File: src/rtl/question_period.sv
// Quiz question timer: BCD elapsed-seconds counter with buzzer handoff,
// answer accept/reject handling and timeout, driving four 7-seg digits.
module question_period #(
    parameter int TIME_LIMIT = 30
) (
    input  logic       Clk100M,
    input  logic       Rst,
    input  logic       Clk1Hz,
    input  logic       startSig,
    input  logic       buzzSig,
    input  logic       postSig,
    input  logic       stopCount,
    output logic       answerSig,
    output logic       timeoutSig,
    output logic [7:0] countSeg0,
    output logic [7:0] countSeg1,
    output logic [7:0] countSeg2,
    output logic [7:0] countSeg3
);

    typedef enum logic [2:0] {
        IDLE,
        COUNT,
        WAIT_ANS,
        DONE,
        EXPIRED
    } state_t;

    localparam logic [15:0] LIMIT_BCD = {
        4'(TIME_LIMIT / 1000 % 10),
        4'(TIME_LIMIT / 100 % 10),
        4'(TIME_LIMIT / 10 % 10),
        4'(TIME_LIMIT % 10)
    };

    function automatic logic [15:0] bcd_inc(input logic [15:0] v);
        logic [15:0] r;
        logic        carry;
        r     = v;
        carry = 1'b1;
        for (int i = 0; i < 4; i++) begin
            if (carry) begin
                if (r[i*4 +: 4] == 4'd9) begin
                    r[i*4 +: 4] = 4'd0;
                end else begin
                    r[i*4 +: 4] = r[i*4 +: 4] + 4'd1;
                    carry       = 1'b0;
                end
            end
        end
        return r;
    endfunction

    // Active-low {dp,g,f,e,d,c,b,a}
    function automatic logic [7:0] seg7(input logic [3:0] d);
        logic [7:0] s;
        case (d)
            4'd0:    s = 8'hC0;
            4'd1:    s = 8'hF9;
            4'd2:    s = 8'hA4;
            4'd3:    s = 8'hB0;
            4'd4:    s = 8'h99;
            4'd5:    s = 8'h92;
            4'd6:    s = 8'h82;
            4'd7:    s = 8'hF8;
            4'd8:    s = 8'h80;
            4'd9:    s = 8'h90;
            default: s = 8'hFF;
        endcase
        return s;
    endfunction

    state_t      state, state_n;
    logic [15:0] cnt, cnt_n, cnt_inc;
    logic        ans_n;
    logic        sync1, sync2, sync3;
    logic        buzz_edge;

    assign buzz_edge = sync2 & ~sync3;
    assign cnt_inc   = bcd_inc(cnt);

    always_comb begin
        state_n = state;
        cnt_n   = cnt;
        ans_n   = 1'b0;
        unique case (state)
            IDLE: begin
                cnt_n = '0;
                if (startSig) state_n = COUNT;
            end
            COUNT: begin
                if (startSig) begin
                    cnt_n = '0;
                end else if (Clk1Hz) begin
                    // Tick wins over a coincident buzz; limit check first
                    cnt_n = cnt_inc;
                    if (cnt_inc == LIMIT_BCD) begin
                        state_n = EXPIRED;
                    end else if (buzz_edge) begin
                        state_n = WAIT_ANS;
                        ans_n   = 1'b1;
                    end
                end else if (buzz_edge) begin
                    state_n = WAIT_ANS;
                    ans_n   = 1'b1;
                end
            end
            WAIT_ANS: begin
                if (startSig) begin
                    state_n = COUNT;
                    cnt_n   = '0;
                end else if (stopCount) begin
                    state_n = DONE;
                end else if (postSig) begin
                    state_n = COUNT;
                end
            end
            DONE, EXPIRED: begin
                if (startSig) begin
                    state_n = COUNT;
                    cnt_n   = '0;
                end
            end
            default: begin
                state_n = IDLE;
                cnt_n   = '0;
            end
        endcase
    end

    always_ff @(posedge Clk100M or posedge Rst) begin
        if (Rst) begin
            state      <= IDLE;
            cnt        <= '0;
            answerSig  <= 1'b0;
            timeoutSig <= 1'b0;
            sync1      <= 1'b0;
            sync2      <= 1'b0;
            sync3      <= 1'b0;
            countSeg0  <= 8'hC0;
            countSeg1  <= 8'hC0;
            countSeg2  <= 8'hC0;
            countSeg3  <= 8'hC0;
        end else begin
            state      <= state_n;
            cnt        <= cnt_n;
            answerSig  <= ans_n;
            timeoutSig <= (state_n == EXPIRED);
            sync1      <= buzzSig;
            sync2      <= sync1;
            sync3      <= sync2;
            countSeg0  <= seg7(cnt_n[3:0]);
            countSeg1  <= seg7(cnt_n[7:4]);
            countSeg2  <= seg7(cnt_n[11:8]);
            countSeg3  <= seg7(cnt_n[15:12]);
        end
    end

endmodule

File: config.mk
export PLATFORM = ihp-sg13g2
export DESIGN_NAME = question_period
export DESIGN_NICKNAME = d
export VERILOG_FILES = /design/src/rtl/question_period.sv
export SDC_FILE = /design/constraint.sdc
export NUM_CORES = 1
export LEC_CHECK = 0
export ABC_AREA = 1
export BUFFER_PORTS_ARGS = -buffer_cell sg13g2_buf_2
export CAP_MARGIN = 0
export CELL_PAD_IN_SITES_DETAIL_PLACEMENT = 1
export CELL_PAD_IN_SITES_GLOBAL_PLACEMENT = 2
export CORE_MARGIN = 22
export CORE_UTILIZATION = 37
export CTS_BUF_LIST = sg13g2_buf_8
export DETAILED_ROUTE_END_ITERATION = 10
export PLACE_DENSITY_LB_ADDON = 0.1
export SYNTH_ARGS = -nofsm -noshare
export SYNTH_HDL_FRONTEND = slang
export SYNTH_SLANG_ARGS = --single-unit
File: constraint.sdc
create_clock -name Clk100M -period 1.94 [get_ports Clk100M]
set_clock_uncertainty 0.2 [all_clocks]
set_input_delay 0.388 -clock Clk100M [delete_from_list [all_inputs] [get_ports Clk100M]]
set_output_delay 0.388 -clock Clk100M [all_outputs]
set_load 0.005 [all_outputs]
Word-level counts from Yosys, hierarchy flattened
Memory sizes are Yosys's and may differ from the RTL's. A register that Yosys moved wholly into a read port is not among the register bits.
Index checks and enable logic that the tools add are counted.
{"block": "word_totals", "ff_bits": 56, "romBits": 448, "input_bits": 7, "out_inout_bits": 34, "word_cells": 64, "memories": 4}
{"block": "classes", "add_sub_neg": 4, "n_eq_ne": 10, "n_mux": 30, "n_bitwise": 2, "n_reduce_logical": 3}
{"name": "(no name shown)", "words": 16, "width": 7, "read_ports": 1, "rd_clocked_by_memory_dff": 1, "wr": 0, "line": "57", "rtl": "case (d)"}
{"name": "(no name shown)", "words": 16, "width": 7, "read_ports": 1, "rd_clocked_by_memory_dff": 1, "wr": 0, "line": "57"}
{"name": "(no name shown)", "words": 16, "width": 7, "read_ports": 1, "rd_clocked_by_memory_dff": 1, "wr": 0, "line": "57"}
{"name": "(no name shown)", "words": 16, "width": 7, "read_ports": 1, "rd_clocked_by_memory_dff": 1, "wr": 0, "line": "57"}
{"cell": "two-way mux 16 bit", "n": 3}
{"cell": "one-hot mux 16 bit (2 select lines)", "n": 1}
{"cell": "two-way mux 4 bit", "n": 7}
{"cell": "two-way mux 3 bit", "n": 8}
{"cell": "adder 4 x 1 -> 4 bit (second input constant)", "n": 4}
{"cell": "== test 16 x 6 -> 1 bit (second input constant)", "n": 1}
{"cell": "== test 4 bit (second input constant)", "n": 4}
{"cell": "two-way mux 1 bit", "n": 10}
{"cell": "one-hot mux 3 bit (3 select lines)", "n": 1}
{"cell": "== test 3 x 2 -> 1 bit (second input constant)", "n": 2}
{"cell": "== test 3 bit (second input constant)", "n": 2}
{"cell": "OR reduction 3 bit", "n": 2}
{"cell": "== test 3 x 1 -> 1 bit (second input constant)", "n": 1}
{"cell": "logical NOT 3 bit", "n": 1}
{"cell": "bitwise AND 1 bit", "n": 1}
{"cell": "inverter 1 bit", "n": 1}

Logic depth before layout (Yosys ltp)
Gate-level depths: netlist of run 1.
{"block": "logic_depth", "depth_word": 11, "depth_mapped": 14, "ltp_nobuf": 14}

Worst setup path after synthesis of run 1
No wires, ideal clock.
{"block": "synth_timing", "path_type": "register -> register", "start": "register cnt[0]", "end": "register countSeg3[3]", "t_arrival_ps": 1354, "required_time_ps": 1621, "setup_slack_ps": 267, "path_stages_with_launch": 13, "n_path_buf": 0, "synth_period_minus_slack_ps": 1673, "cell_sequence": "dfrbpq_1 -> nand2_2 -> inv_2 -> nand3_1 -> nor3_2 -> nand2_1 -> xnor2_1 -> a21oi_1 -> nor2b_1 -> inv_1 -> nand2_1 -> nand2_1 -> nand3_1"}
{"block": "synth_between", "elab_chain_len": 8}
{"element": "start, declared", "line": "74", "rtl": "logic [15:0] cnt, cnt_n, cnt_inc;"}
{"element": "start signal, assigned", "line": "146", "rtl": "cnt <= cnt_n;"}
{"element": "== test 4 bit", "line": "43", "rtl": "if (r[i*4 +: 4] == 4'd9) begin"}
{"element": "two-way mux 1 bit", "line": "43"}
{"element": "two-way mux 1 bit (2 in series)", "line": "42", "rtl": "if (carry) begin"}
{"element": "two-way mux 4 bit", "line": "42"}
{"element": "two-way mux 16 bit", "line": "94", "rtl": "end else if (Clk1Hz) begin"}
{"element": "two-way mux 16 bit", "line": "92", "rtl": "if (startSig) begin"}
{"element": "one-hot mux 16 bit (2 select lines)", "line": "86", "rtl": "unique case (state)"}
{"element": "end, declared", "line": "18", "rtl": "output logic [7:0] countSeg3"}
No other way between the ends.

Final worst setup path of run 1
{"block": "layout_timing", "start": "register cnt[3]", "end": "register countSeg3[3]"}
Same word-level chain as after synthesis.

==> flow_summary.rst, run 1 <==
.. list-table::
   :header-rows: 1

   * - Metric
     - Value
   * - Remaining antenna violation count
     - 0
   * - Fmax achieved
     - 556.8 MHz
   * - Cell count of the worst hold path
     - 0
   * - Class of the worst hold path
     - flop to flop
   * - Worst r2r path cells
     - 13
   * - Average routed wire per standard cell
     - 22.43 um
   * - Sink count of the clock tree
     - 51
   * - DR iter-0 viols
     - 123
   * - Remaining max-slew budget at the tightest pin
     - 0.9071
   * - HPWL after detailed placement
     - 7402 um
   * - Cell Count, Final, Fillers Out
     - 415
   * - Hold Violations, Final
     - 0
   * - Num CTS Buffers
     - 9
   * - Total power divided by cell area
     - 427.6 mW/mm^2
   * - GRT Resource Usage Total
     - 0.05371
   * - IR drop worst, VDD
     - 4593 uV
   * - Library cells used by synthesis
     - 25
   * - Synth-to-layout area growth
     - 20.81%
   * - Sw Pwr
     - 0.4443 mW
   * - Net Sw Frac
     - 0.1854
   * - Pin count of the biggest net entering global routing
     - 9
   * - First-pass DRT Iterations
     - 6
   * - Run status
     - complete, no violations
   * - Level count of the clock H-tree
     - 3
   * - Total gr overflow
     - 0
   * - Via total after detailed routing
     - 2267
   * - Post-synthesis sequential element count
     - 51
   * - Crit Path Class
     - flop to flop
   * - # Taps
     - 0
   * - Unrepaired setup endpoints after global routing
     - true
   * - Initial antenna violation count
     - 0
   * - Die Outline Area
     - 0.02432 mm^2
   * - Number of antenna repair diodes
     - 0
   * - Yosys warning total
     - 1
   * - CTS clk-pin slew, worst paths
     - 0.03 ns
   * - Layout fillers
     - 903
   * - Required @ worst endpoint
     - 1.80 ns
   * - Effective utilization at floorplan
     - 0.3783
   * - Number of DRC violations after detailed routing
     - 0
   * - Launching element type of the critical path
     - flop
   * - Synthesized area
     - 0.004638 mm^2
   * - Number of nets in the layout
     - 419
   * - Number of buffers added on ports
     - 36
   * - Combinational power share
     - 0.107
   * - Element type at the critical path end
     - flop
   * - Die outline height
     - 156.0 um
   * - Buffer type at the clock tree root
     - sg13g2_buf_8
   * - Clk network pwr share
     - 0.259
   * - Max-Cap Viols
     - 0
   * - Via/cell ratio
     - 5.463
   * - Share of final-layout standard cells stronger than drive strength 1
     - 0.1639
   * - Seq/Total Area, Yosys
     - 0.5388
   * - Core outline area
     - 0.01226 mm^2
   * - Final period util
     - 0.9258
   * - Sequential cell fraction of total power
     - 0.634
   * - Worst skew pair latency
     - 0.18 ns
   * - CP arrival
     - 1.65 ns
   * - Synth Instances
     - 316
   * - Global-route wire length before repair
     - 14630 um
   * - Pleak
     - 397.8 nW
   * - Shortest period the worst path allows
     - 1.796 ns
   * - Clk buf depth
     - 2
   * - Setup Viol. Count Final
     - 0
   * - Post-synthesis area per instance
     - 14.68 um^2
   * - Final Slew Violations
     - 0
   * - Final GP Congestion
     - 0.4705
   * - Worst-margin pin slew
     - 0.2329 ns
   * - Number of max-fanout violations in the final report
     - 0
   * - Number of global-route vias before repair
     - 2328
   * - Internal power summed over all cells
     - 1.951 mW
   * - Critical path fanouts, max
     - 6
   * - CTS tree
     - built
   * - Number of placement rows
     - 29
   * - Routed wire length
     - 9307 um
   * - Number of I/O pins
     - 41
   * - Setup TNS
     - 0 ns
   * - Die X
     - 156.0 um
   * - # placed instances
     - 395
[power groups by stage]
stage / Combinational [mW] / Sequential, mW / Clock [mW]
after floorplan: 0.142 / 1.54 / 0
after global placement: 0.254 / 1.53 / 0
after detailed placement: 0.257 / 1.53 / 0
after CTS: 0.259 / 1.52 / 0.641
after global routing: 0.294 / 1.52 / 0.678
final: 0.256 / 1.52 / 0.621
[final timing paths]
check | startpoint | to | slack (ns)
max | cnt[3]$_DFF_PP0_ | countSeg3[3]$_DFF_PP0_ | 0.14
min | sync2$_DFF_PP0_ | sync3$_DFF_PP0_ | 0.01
max reg2reg | cnt[3]$_DFF_PP0_ | countSeg3[3]$_DFF_PP0_ | 0.14
min reg2reg | sync2$_DFF_PP0_ | sync3$_DFF_PP0_ | 0.01
max in group asynchronous | Rst | countSeg3[3]$_DFF_PP0_ | 0.74
min in group asynchronous | Rst | cnt[4]$_DFF_PP0_ | 0.37
[sequential cells by signal (all words and copies together) (netlist names)]
register,count
cnt,16
countSeg0,7
countSeg1,7
countSeg2,7
countSeg3,7
state,3
answerSig,1
sync1,1
sync2,1
sync3,1
[cells in the mapped netlist]
library cell / count / area [um^2]
sg13g2_a21o_1: 2 / 25.40
sg13g2_a21oi_1: 11 / 99.79
sg13g2_a22oi_1: 9 / 97.64
sg13g2_and2_1: 3 / 27.22
sg13g2_and3_1: 1 / 12.70
sg13g2_buf_1: 5 / 36.29
sg13g2_dfrbpq_1: 51 / 2498
sg13g2_inv_1: 48 / 261.3
sg13g2_inv_2: 3 / 21.77
sg13g2_nand2_1: 68 / 493.5
sg13g2_nand2_2: 5 / 54.43
sg13g2_nand2b_1: 5 / 45.36
sg13g2_nand3_1: 22 / 199.6
sg13g2_nand3b_1: 3 / 38.10
sg13g2_nand4_1: 6 / 65.32
sg13g2_nor2_1: 32 / 232.2
sg13g2_nor2_2: 3 / 32.66
sg13g2_nor2b_1: 7 / 63.50
sg13g2_nor3_1: 6 / 54.43
sg13g2_nor3_2: 2 / 32.66
sg13g2_nor4_1: 1 / 10.89
sg13g2_o21ai_1: 17 / 154.2
sg13g2_tiehi: 1 / 7.258
sg13g2_xnor2_1: 3 / 43.55
sg13g2_xor2_1: 2 / 29.03
[what timing repair did]
action                                  in CTS  in global routing
endpoints found under the hold margin        1                  0
endpoints found under the setup margin       0                 13
setup buffers                                0                  5
resized for setup                            0                  5
hold buffers                                 1                  0
[critical path, cell delays in order, from the launching register on]
cell and delay [ns]:
sg13g2_dfrbpq_1 0.21, sg13g2_nand2_2 0.06, sg13g2_inv_2 0.04, sg13g2_nand3_1 0.11, sg13g2_nor3_2 0.20, sg13g2_buf_1 0.13, sg13g2_nand2_1 0.08, sg13g2_xnor2_1 0.14
sg13g2_a21oi_2 0.13, sg13g2_nor2b_2 0.16, sg13g2_inv_1 0.05, sg13g2_nand2_1 0.05, sg13g2_nand2_1 0.08, sg13g2_nand3_1 0.05
[per-layer routing]
metal	GRT usage	vias to the layer above	wire length (um)
Metal5	0	-	0
Metal4	0	0	83
Metal3	0.07446	22	3636
Metal2	0.1499	1010	5588
Metal1	-	1235	-
[layout by cell type, fill, tap and decap left out, drive strengths merged, types with 6 or more instances in the layout]
cell type,n
nand4,6
dfrbpq,51
a21oi,11
nor3,8
o21ai,17
nand2,73
a22oi,9
nor2,35
buf,95
nor2b,7
inv,56
nand3,22
[cells by family (layout without fill, tap and decap cells)]
family,after synthesis,in the layout,synth area share
AOI/OAI and AO/OA,39,39,0.08131
xor gates and xnor gates,5,5,0.01565
buffers and inverters,56,152,0.06886
DFF,51,51,0.5388
other,1,4,0.001565
and+or+nand+nor,164,164,0.2938
[final cells by class]
cell class / instances / area, um^2 / share of cell area
clock buffers: 9 / 212.3 / 0.03789
tie cells: 4 / 29.03 / 0.005181
flip-flops and latches: 51 / 2498 / 0.4459
clock inverters: 5 / 27.22 / 0.004858
multi-input cells: 208 / 1833 / 0.3271
repair buffers: 87 / 720.3 / 0.1286
inverters: 51 / 283.0 / 0.05052
[through the flow]
| stage | hold slack (ns) | instance area (um^2) | power (mW) | utilization | setup WS (ns) |
|---|---|---|---|---|---|
| after floorplan | -0.01642 | 4659 | 1.678 | - | 0.2518 |
| after global placement | -0.01250 | 5289 | 1.786 | 0.4314 | 0.08180 |
| after detailed placement | -0.01182 | 5289 | 1.790 | 0.4314 | 0.09354 |
| after CTS | 0.01293 | 5545 | 2.419 | 0.4523 | 0.07389 |
| after global routing | 0.01530 | 5603 | 2.493 | 0.4570 | -0.01989 |
| final | 0.01121 | 5603 | 2.396 | 0.4570 | 0.1439 |
No activity file was read; power rests on OpenSTA's default activity.
==> run 2: changes to the inputs <==
Settings changed: BUFFER_PORTS_ARGS -buffer_cell sg13g2_buf_2 to not set, CORE_UTILIZATION 37 to 40, DONT_BUFFER_PORTS set to 1.
==> flow_summary.rst, run 2 (synthesized netlist as in run 1, its figures left out) <==
.. list-table::
   :header-rows: 1

   * - Metric
     - Value
   * - Routed wire length
     - 8726 um (-6.2%)
   * - Num CTS Buffers
     - 9 (unchanged)
   * - Launching element type of the critical path
     - flop
   * - DR iter-0 viols
     - 62 (-50%)
   * - Remaining antenna violation count
     - 0 (unchanged)
   * - Synth-to-layout area growth
     - 12.79%
   * - Critical path fanouts, max
     - 7 (+1)
   * - Number of buffers added on ports
     - 0 (-100%)
   * - Fmax achieved
     - 557.4 MHz (+0.12%)
   * - Setup Viol. Count Final
     - 0 (unchanged)
   * - Effective utilization at floorplan
     - 0.4075 (+0.02925)
   * - Cell count of the worst hold path
     - 0 (unchanged)
   * - Worst r2r path cells
     - 14 (+1)
   * - Number of I/O pins
     - 41 (unchanged)
   * - Total gr overflow
     - 0 (unchanged)
   * - Worst hold path startpoint
     - sync2$_DFF_PP0_
   * - Pleak
     - 368.3 nW (-7.4%)
   * - Reg2Reg Launch Point
     - cnt[2]$_DFF_PP0_
   * - Share of final-layout standard cells stronger than drive strength 1
     - 0.08333 (-0.08052)
   * - IR drop worst, VDD
     - 2973 uV (-35%)
   * - Reg-to-reg critical path endpoint
     - countSeg3[6]$_DFF_PP1_
   * - Average routed wire per standard cell
     - 23.46 um (+4.6%)
   * - GRT Resource Usage Total
     - 0.05284 (-0.0008693)
   * - Die X
     - 151.7 um (-2.7%)
   * - Via/cell ratio
     - 5.602 (+2.6%)
   * - Sink count of the clock tree
     - 51 (unchanged)
   * - Level count of the clock H-tree
     - 3 (unchanged)
   * - Number of placement rows
     - 28 (-3.4%)
   * - Number of DRC violations after detailed routing
     - 0 (unchanged)
   * - Worst-margin pin slew
     - 0.2635 ns (+0.03060 ns)
   * - Final GP Congestion
     - 0.4804 (+2.1%)
   * - Max-Cap Viols
     - 0 (unchanged)
   * - Crit Path Class
     - flop to flop
   * - Number of antenna repair diodes
     - 0 (unchanged)
   * - Core outline area
     - 0.01138 mm^2 (-7.2%)
   * - Class of the worst hold path
     - flop to flop
   * - Final period util
     - 0.9247 (-0.001113)
   * - Shortest period the worst path allows
     - 1.794 ns (-0.002160 ns)
   * - Number of global-route vias before repair
     - 2239 (-3.8%)
   * - Number of max-fanout violations in the final report
     - 0 (unchanged)
   * - Clk buf depth
     - 2 (unchanged)
   * - Element type at the critical path end
     - flop
   * - Number of nets in the layout
     - 376 (-10%)
   * - Global-route wire length before repair
     - 13850 um (-5.3%)
   * - Worst hold endpoint
     - sync3$_DFF_PP0_
   * - Cell Count, Final, Fillers Out
     - 372 (-10%)
   * - # placed instances
     - 349 (-12%)
   * - CTS tree
     - built
   * - Die outline height
     - 151.7 um (-2.7%)
   * - Die Outline Area
     - 0.02301 mm^2 (-5.4%)
   * - Via total after detailed routing
     - 2084 (-8.1%)
   * - Setup slack of the worst register-to-register path
     - 0.15 ns (about the same)
   * - Final Slew Violations
     - 0 (unchanged)
   * - # Taps
     - 0 (unchanged)
   * - CP arrival
     - 1.65 ns (about the same)
   * - HPWL after detailed placement
     - 6895 um (-6.9%)
   * - Buffer type at the clock tree root
     - sg13g2_buf_8
   * - CTS clk-pin slew, worst paths
     - 0.03 ns (about the same)
   * - Total power divided by cell area
     - 450.6 mW/mm^2 (+5.4%)
   * - Initial antenna violation count
     - 0 (unchanged)
   * - Most frequent cells in the layout
     - sg13g2_nand2_1, sg13g2_inv_1, sg13g2_dfrbpq_1, sg13g2_buf_1, sg13g2_nor2_1
   * - Setup TNS
     - 0 ns (unchanged)
   * - Pin count of the biggest net entering global routing
     - 12 (+3)
   * - Largest register FFs
     - 16 (unchanged)
   * - Worst skew pair latency
     - 0.18 ns (about the same)
   * - Remaining max-slew budget at the tightest pin
     - 0.8949 (-0.01221)
   * - Fin util
     - 0.4597 (+0.002654)
   * - Reg with most FFs
     - cnt
   * - Required @ worst endpoint
     - 1.80 ns (about the same)
   * - Run status
     - complete, no violations
   * - Hold Violations, Final
     - 0 (unchanged)
   * - First-pass DRT Iterations
     - 4 (-2)
   * - Most frequent standard cell in the layout excluding fill and tap cells
     - sg13g2_nand2_1
## run 2: cell types whose count changed in the layout (fill, tap and decap cells not counted)
cell / change
sg13g2_nand2_2: +1
sg13g2_a21oi_2: -1
sg13g2_nand2_1: -1
sg13g2_buf_2: -37
sg13g2_buf_1: -6
sg13g2_nor2b_1: +1
sg13g2_nor2_2: +1
sg13g2_buf_8: +1
sg13g2_buf_4: -1
sg13g2_a21oi_1: +1
sg13g2_nor2_1: -1
sg13g2_nor2b_2: -1
## run 2: routing by layer
metal / wire length (um) / global-route usage
Metal5: 0 / 0
Metal4: 49 / 0
Metal3: 3450 / 0.07937
Metal2: 5226 / 0.1394
## run 2: what timing repair did
action / CTS / global route
endpoints found under the setup margin: 0 / 13
hold buffers: 1 / 0
setup buffers: 0 / 8
resized for setup: 0 / 5
hold endpoints to repair: 1 / 0
## run 2: critical path, stage by stage, from the launching register on
cell and delay (ns):
sg13g2_dfrbpq_1 0.22, sg13g2_nor2_2 0.08, sg13g2_nand3_1 0.14, sg13g2_nor3_2 0.14
sg13g2_buf_8 0.11, sg13g2_buf_1 0.07, sg13g2_nand4_1 0.12, sg13g2_buf_1 0.11
sg13g2_nand3_1 0.05, sg13g2_nand2_2 0.09, sg13g2_buf_1 0.09, sg13g2_a21oi_1 0.11
sg13g2_nand2_1 0.07, sg13g2_nand2_1 0.04, sg13g2_nor2_1 0.03
## run 2: report_power, final
group          internal, mW  switching [mW]
logic                0.0774           0.138
clock network         0.349           0.266
registers              1.50          0.0227
## run 2: through the flow
step | setup WS (ns) | hold WS [ns] | area, um^2 | power (mW)
finish | 0.1461 | 0.008784 | 5231 | 2.357
global route | -0.005886 | 0.01608 | 5231 | 2.457
CTS | 0.09175 | 0.01186 | 5137 | 2.382
detailed placement | 0.08751 | -0.01468 | 4881 | 1.758
global placement | 0.09297 | -0.01573 | 4881 | 1.757
floorplan | 0.2518 | -0.01642 | 4659 | 1.678
## run 2: how the worst max path moves through the flow
stage	from	end	slack, ns
floorplan	Rst	answerSig$_DFF_PP0_	0.25
global placement	cnt[3]$_DFF_PP0_	countSeg3[3]$_DFF_PP0_	0.09
detailed placement	cnt[7]$_DFF_PP0_	countSeg2[3]$_DFF_PP0_	0.09
CTS	cnt[7]$_DFF_PP0_	countSeg3[3]$_DFF_PP0_	0.09
global route	cnt[3]$_DFF_PP0_	countSeg3[6]$_DFF_PP1_	-0.006
finish	cnt[2]$_DFF_PP0_	countSeg3[6]$_DFF_PP1_	0.15
## run 2: layout make-up
| type | count | area [um^2] |
|---|---|---|
| timing repair buffer | 44 | 350.2 |
| clock inverter | 5 | 27.22 |
| tie | 4 | 29.03 |
| inverter | 51 | 283.0 |
| sequential | 51 | 2498 |
| multi-input combinational | 208 | 1831 |
| clock buffer | 9 | 212.3 |
| fill | 822 | 6149 |
==> run 3: changes to the inputs <==
Settings changed: CELL_PAD_IN_SITES_DETAIL_PLACEMENT 1 to 0.
==> flow_summary.rst, run 3 (synthesized netlist as in run 1, its figures left out) <==
.. list-table::
   :header-rows: 1

   * - Metric
     - Value
   * - Run status
     - complete, no violations
   * - # Taps
     - 0 (unchanged)
   * - Wire length on Metal4
     - 86 um (+76%)
   * - Sequential cell fraction of total power
     - 0.649 (+0.002)
   * - Core outline area
     - 0.01138 mm^2 (unchanged)
   * - GRT Resource Usage Total
     - 0.04916 (-0.003683)
   * - Setup TNS
     - 0 ns (unchanged)
   * - CTS tree
     - built
   * - Internal power summed over all cells
     - 1.930 mW (about the same)
   * - Remaining antenna violation count
     - 0 (unchanged)
   * - Number of max-fanout violations in the final report
     - 0 (unchanged)
   * - Net Sw Frac
     - 0.1787 (-0.002301)
   * - Number of nets in the layout
     - 369 (-1.9%)
   * - Via/cell ratio
     - 5.718 (+2.1%)
   * - Crit path to
     - countSeg2[3]$_DFF_PP0_
   * - Die Outline Area
     - 0.02301 mm^2 (unchanged)
   * - Synth-to-layout area growth
     - 11.58%
   * - Post-layout total power
     - 2.350 mW (-0.28%)
   * - Number of DRC violations after detailed routing
     - 0 (unchanged)
   * - Reg with most FFs
     - cnt
   * - Via total after detailed routing
     - 2087 (+0.14%)
   * - Total power divided by cell area
     - 454.2 mW/mm^2 (+0.80%)
   * - Clk network pwr share
     - 0.261 (about the same)
   * - Clk buf depth
     - 2 (unchanged)
   * - Class of the worst hold path
     - flop to flop
   * - Launching element type of the critical path
     - flop
   * - Sink count of the clock tree
     - 51 (unchanged)
   * - DR iter-0 viols
     - 75 (+21%)
   * - Level count of the clock H-tree
     - 3 (unchanged)
   * - Largest register FFs
     - 16 (unchanged)
   * - Average routed wire per standard cell
     - 21.92 um (-6.6%)
   * - Element type at the critical path end
     - flop
   * - Critical-path cell list
     - inv_1, nor3_1, inv_1, nor3_2, buf_8, nor2_1, nor3_1, nand2_1, o21ai_1, nand2_1, nor2_1, nand2_1, nand3_1
   * - CP max-delay cell
     - sg13g2_dfrbpq_1
   * - Number of antenna repair diodes
     - 0 (unchanged)
   * - Worst hold slack after final layout
     - 0.01022 ns (+0.001440 ns)
   * - CP arrival
     - 1.62 ns (-0.03 ns)
   * - Total gr overflow
     - 0 (unchanged)
   * - Fin util
     - 0.4547 (-0.004943)
   * - Unrepaired setup endpoints after global routing
     - true
   * - Setup slack of the worst register-to-register path
     - 0.18 ns (+0.03 ns)
   * - Remaining max-slew budget at the tightest pin
     - 0.8741 (-0.02078)
   * - Routed wire length
     - 8000 um (-8.3%)
   * - Number of buffers added on ports
     - 0 (unchanged)
   * - Required @ worst endpoint
     - 1.80 ns (about the same)
   * - Crit Path Class
     - flop to flop
   * - First-pass DRT Iterations
     - 4 (unchanged)
   * - Buffer type at the clock tree root
     - sg13g2_buf_8
   * - Setup Viol. Count Final
     - 0 (unchanged)
   * - Pin count of the biggest net entering global routing
     - 12 (unchanged)
   * - Number of I/O pins
     - 41 (unchanged)
   * - Initial antenna violation count
     - 0 (unchanged)
   * - Effective utilization at floorplan
     - 0.4075 (unchanged)
   * - Wire length on Metal2
     - 4703 um (-10%)
   * - Number of global-route vias before repair
     - 2112 (-5.7%)
   * - Maximum cell stage delay along the critical path
     - 0.21 ns (about the same)
   * - Worst r2r path cells
     - 13 (-1)
   * - Final period util
     - 0.9080 (-0.01671)
   * - Global-route wire length before repair
     - 12770 um (-7.8%)
   * - Die X
     - 151.7 um (unchanged)
   * - Most frequent standard cell in the layout excluding fill and tap cells
     - sg13g2_nand2_1
   * - Most common cell type on the critical path
     - sg13g2_nand2_1
   * - Launch point of the worst path
     - cnt[7]$_DFF_PP0_
   * - Sw Pwr
     - 0.4201 mW (-1.5%)
   * - Reg2Reg Launch Point
     - cnt[7]$_DFF_PP0_
   * - Worst skew pair latency
     - 0.18 ns (about the same)
   * - Reg-to-reg critical path endpoint
     - countSeg2[3]$_DFF_PP0_
   * - Fmax achieved
     - 567.7 MHz (+1.8%)
   * - HPWL after detailed placement
     - 6390 um (-7.3%)
   * - Pleak
     - 406.6 nW (+10%)
   * - Final GP Congestion
     - 0.4804 (unchanged)
   * - Worst Setup Slack post-DPL
     - 0.1294 ns (+0.04192 ns)
   * - Combinational power share
     - 0.091 (about the same)
   * - Routed wire length on Metal3
     - 3210 um (-7.0%)
   * - Shortest period the worst path allows
     - 1.762 ns (-0.03243 ns)
   * - Share of final-layout standard cells stronger than drive strength 1
     - 0.07945 (-0.003881)
   * - Most frequent cells in the layout
     - sg13g2_nand2_1, sg13g2_inv_1, sg13g2_dfrbpq_1, sg13g2_buf_1, sg13g2_nor2_1
   * - Final Slew Violations
     - 0 (unchanged)
   * - CTS clk-pin slew, worst paths
     - 0.03 ns (about the same)
   * - Critical path fanouts, max
     - 7 (unchanged)
   * - Worst Slack Setup Final
     - 0.1785 ns (+0.03243 ns)
   * - Hold Violations, Final
     - 0 (unchanged)
   * - Num CTS Buffers
     - 9 (unchanged)
   * - Number of placement rows
     - 28 (unchanged)
   * - Max-Cap Viols
     - 0 (unchanged)
   * - IR drop worst, VDD
     - 6800 uV (+130%)
   * - Die outline height
     - 151.7 um (unchanged)
   * - Uppermost signal routing layer after detailed routing
     - Metal4
   * - Worst-margin pin slew
     - 0.3156 ns (+0.05210 ns)
==> run 3: repair_timing <==
item	in CTS	in global routing
hold buffers	1	0
hold endpoints to repair	1	0
setup buffers	0	1
setup endpoints to repair	0	16
gates resized for setup	0	4
==> run 3: worst min-delay path by stage <==
stage | slack [ns] | cells after the start | startpoint | to
after floorplan | -0.02 | 0 | sync1$_DFF_PP0_ | sync2$_DFF_PP0_
after global placement | -0.02 | 0 | sync1$_DFF_PP0_ | sync2$_DFF_PP0_
after detailed placement | -0.01 | 0 | sync1$_DFF_PP0_ | sync2$_DFF_PP0_
after CTS | 0.01 | 0 | sync2$_DFF_PP0_ | sync3$_DFF_PP0_
after global routing | 0.02 | 0 | sync2$_DFF_PP0_ | sync3$_DFF_PP0_
final | 0.01 | 0 | sync2$_DFF_PP0_ | sync3$_DFF_PP0_
==> run 3: worst max-delay path, delay by kind of cell (launching register included) <==
kind | cells | cell delay (ns)
AOI/OAI and AO/OA | 1 | 0.14
buffers and inverters | 3 | 0.23
DFF | 1 | 0.21
and+or+nand+nor | 9 | 0.85
==> run 3: final cells by class <==
type / instances / area [um^2]
fill: 705 / 6205
sequential: 51 / 2498
multi-input combinational: 208 / 1827
timing repair buffer: 37 / 297.6
inverter: 51 / 283.0
clock buffer: 9 / 212.3
tie: 4 / 29.03
clock inverter: 5 / 27.22
==> run 3: through the flow <==
stage               instances  area (um^2)
floorplan                 319         4659
global placement          349         4881
detailed placement        349         4881
CTS                       364         5137
global route              365         5175
finish                    365         5175
==> run 3: layer usage <==
layer   vias to the layer above  GRT usage
Metal5                        -          0
Metal1                     1140          -
Metal3                       26    0.07323
Metal4                        0          0
Metal2                      921     0.1305
==> run 3: power groups by stage <==
stage / sequential, mW / combinational, mW / clock [mW]
after floorplan: 1.54 / 0.142 / 0
after global placement: 1.54 / 0.216 / 0
after detailed placement: 1.54 / 0.213 / 0
after CTS: 1.53 / 0.215 / 0.636
after global routing: 1.53 / 0.246 / 0.671
final: 1.52 / 0.213 / 0.612
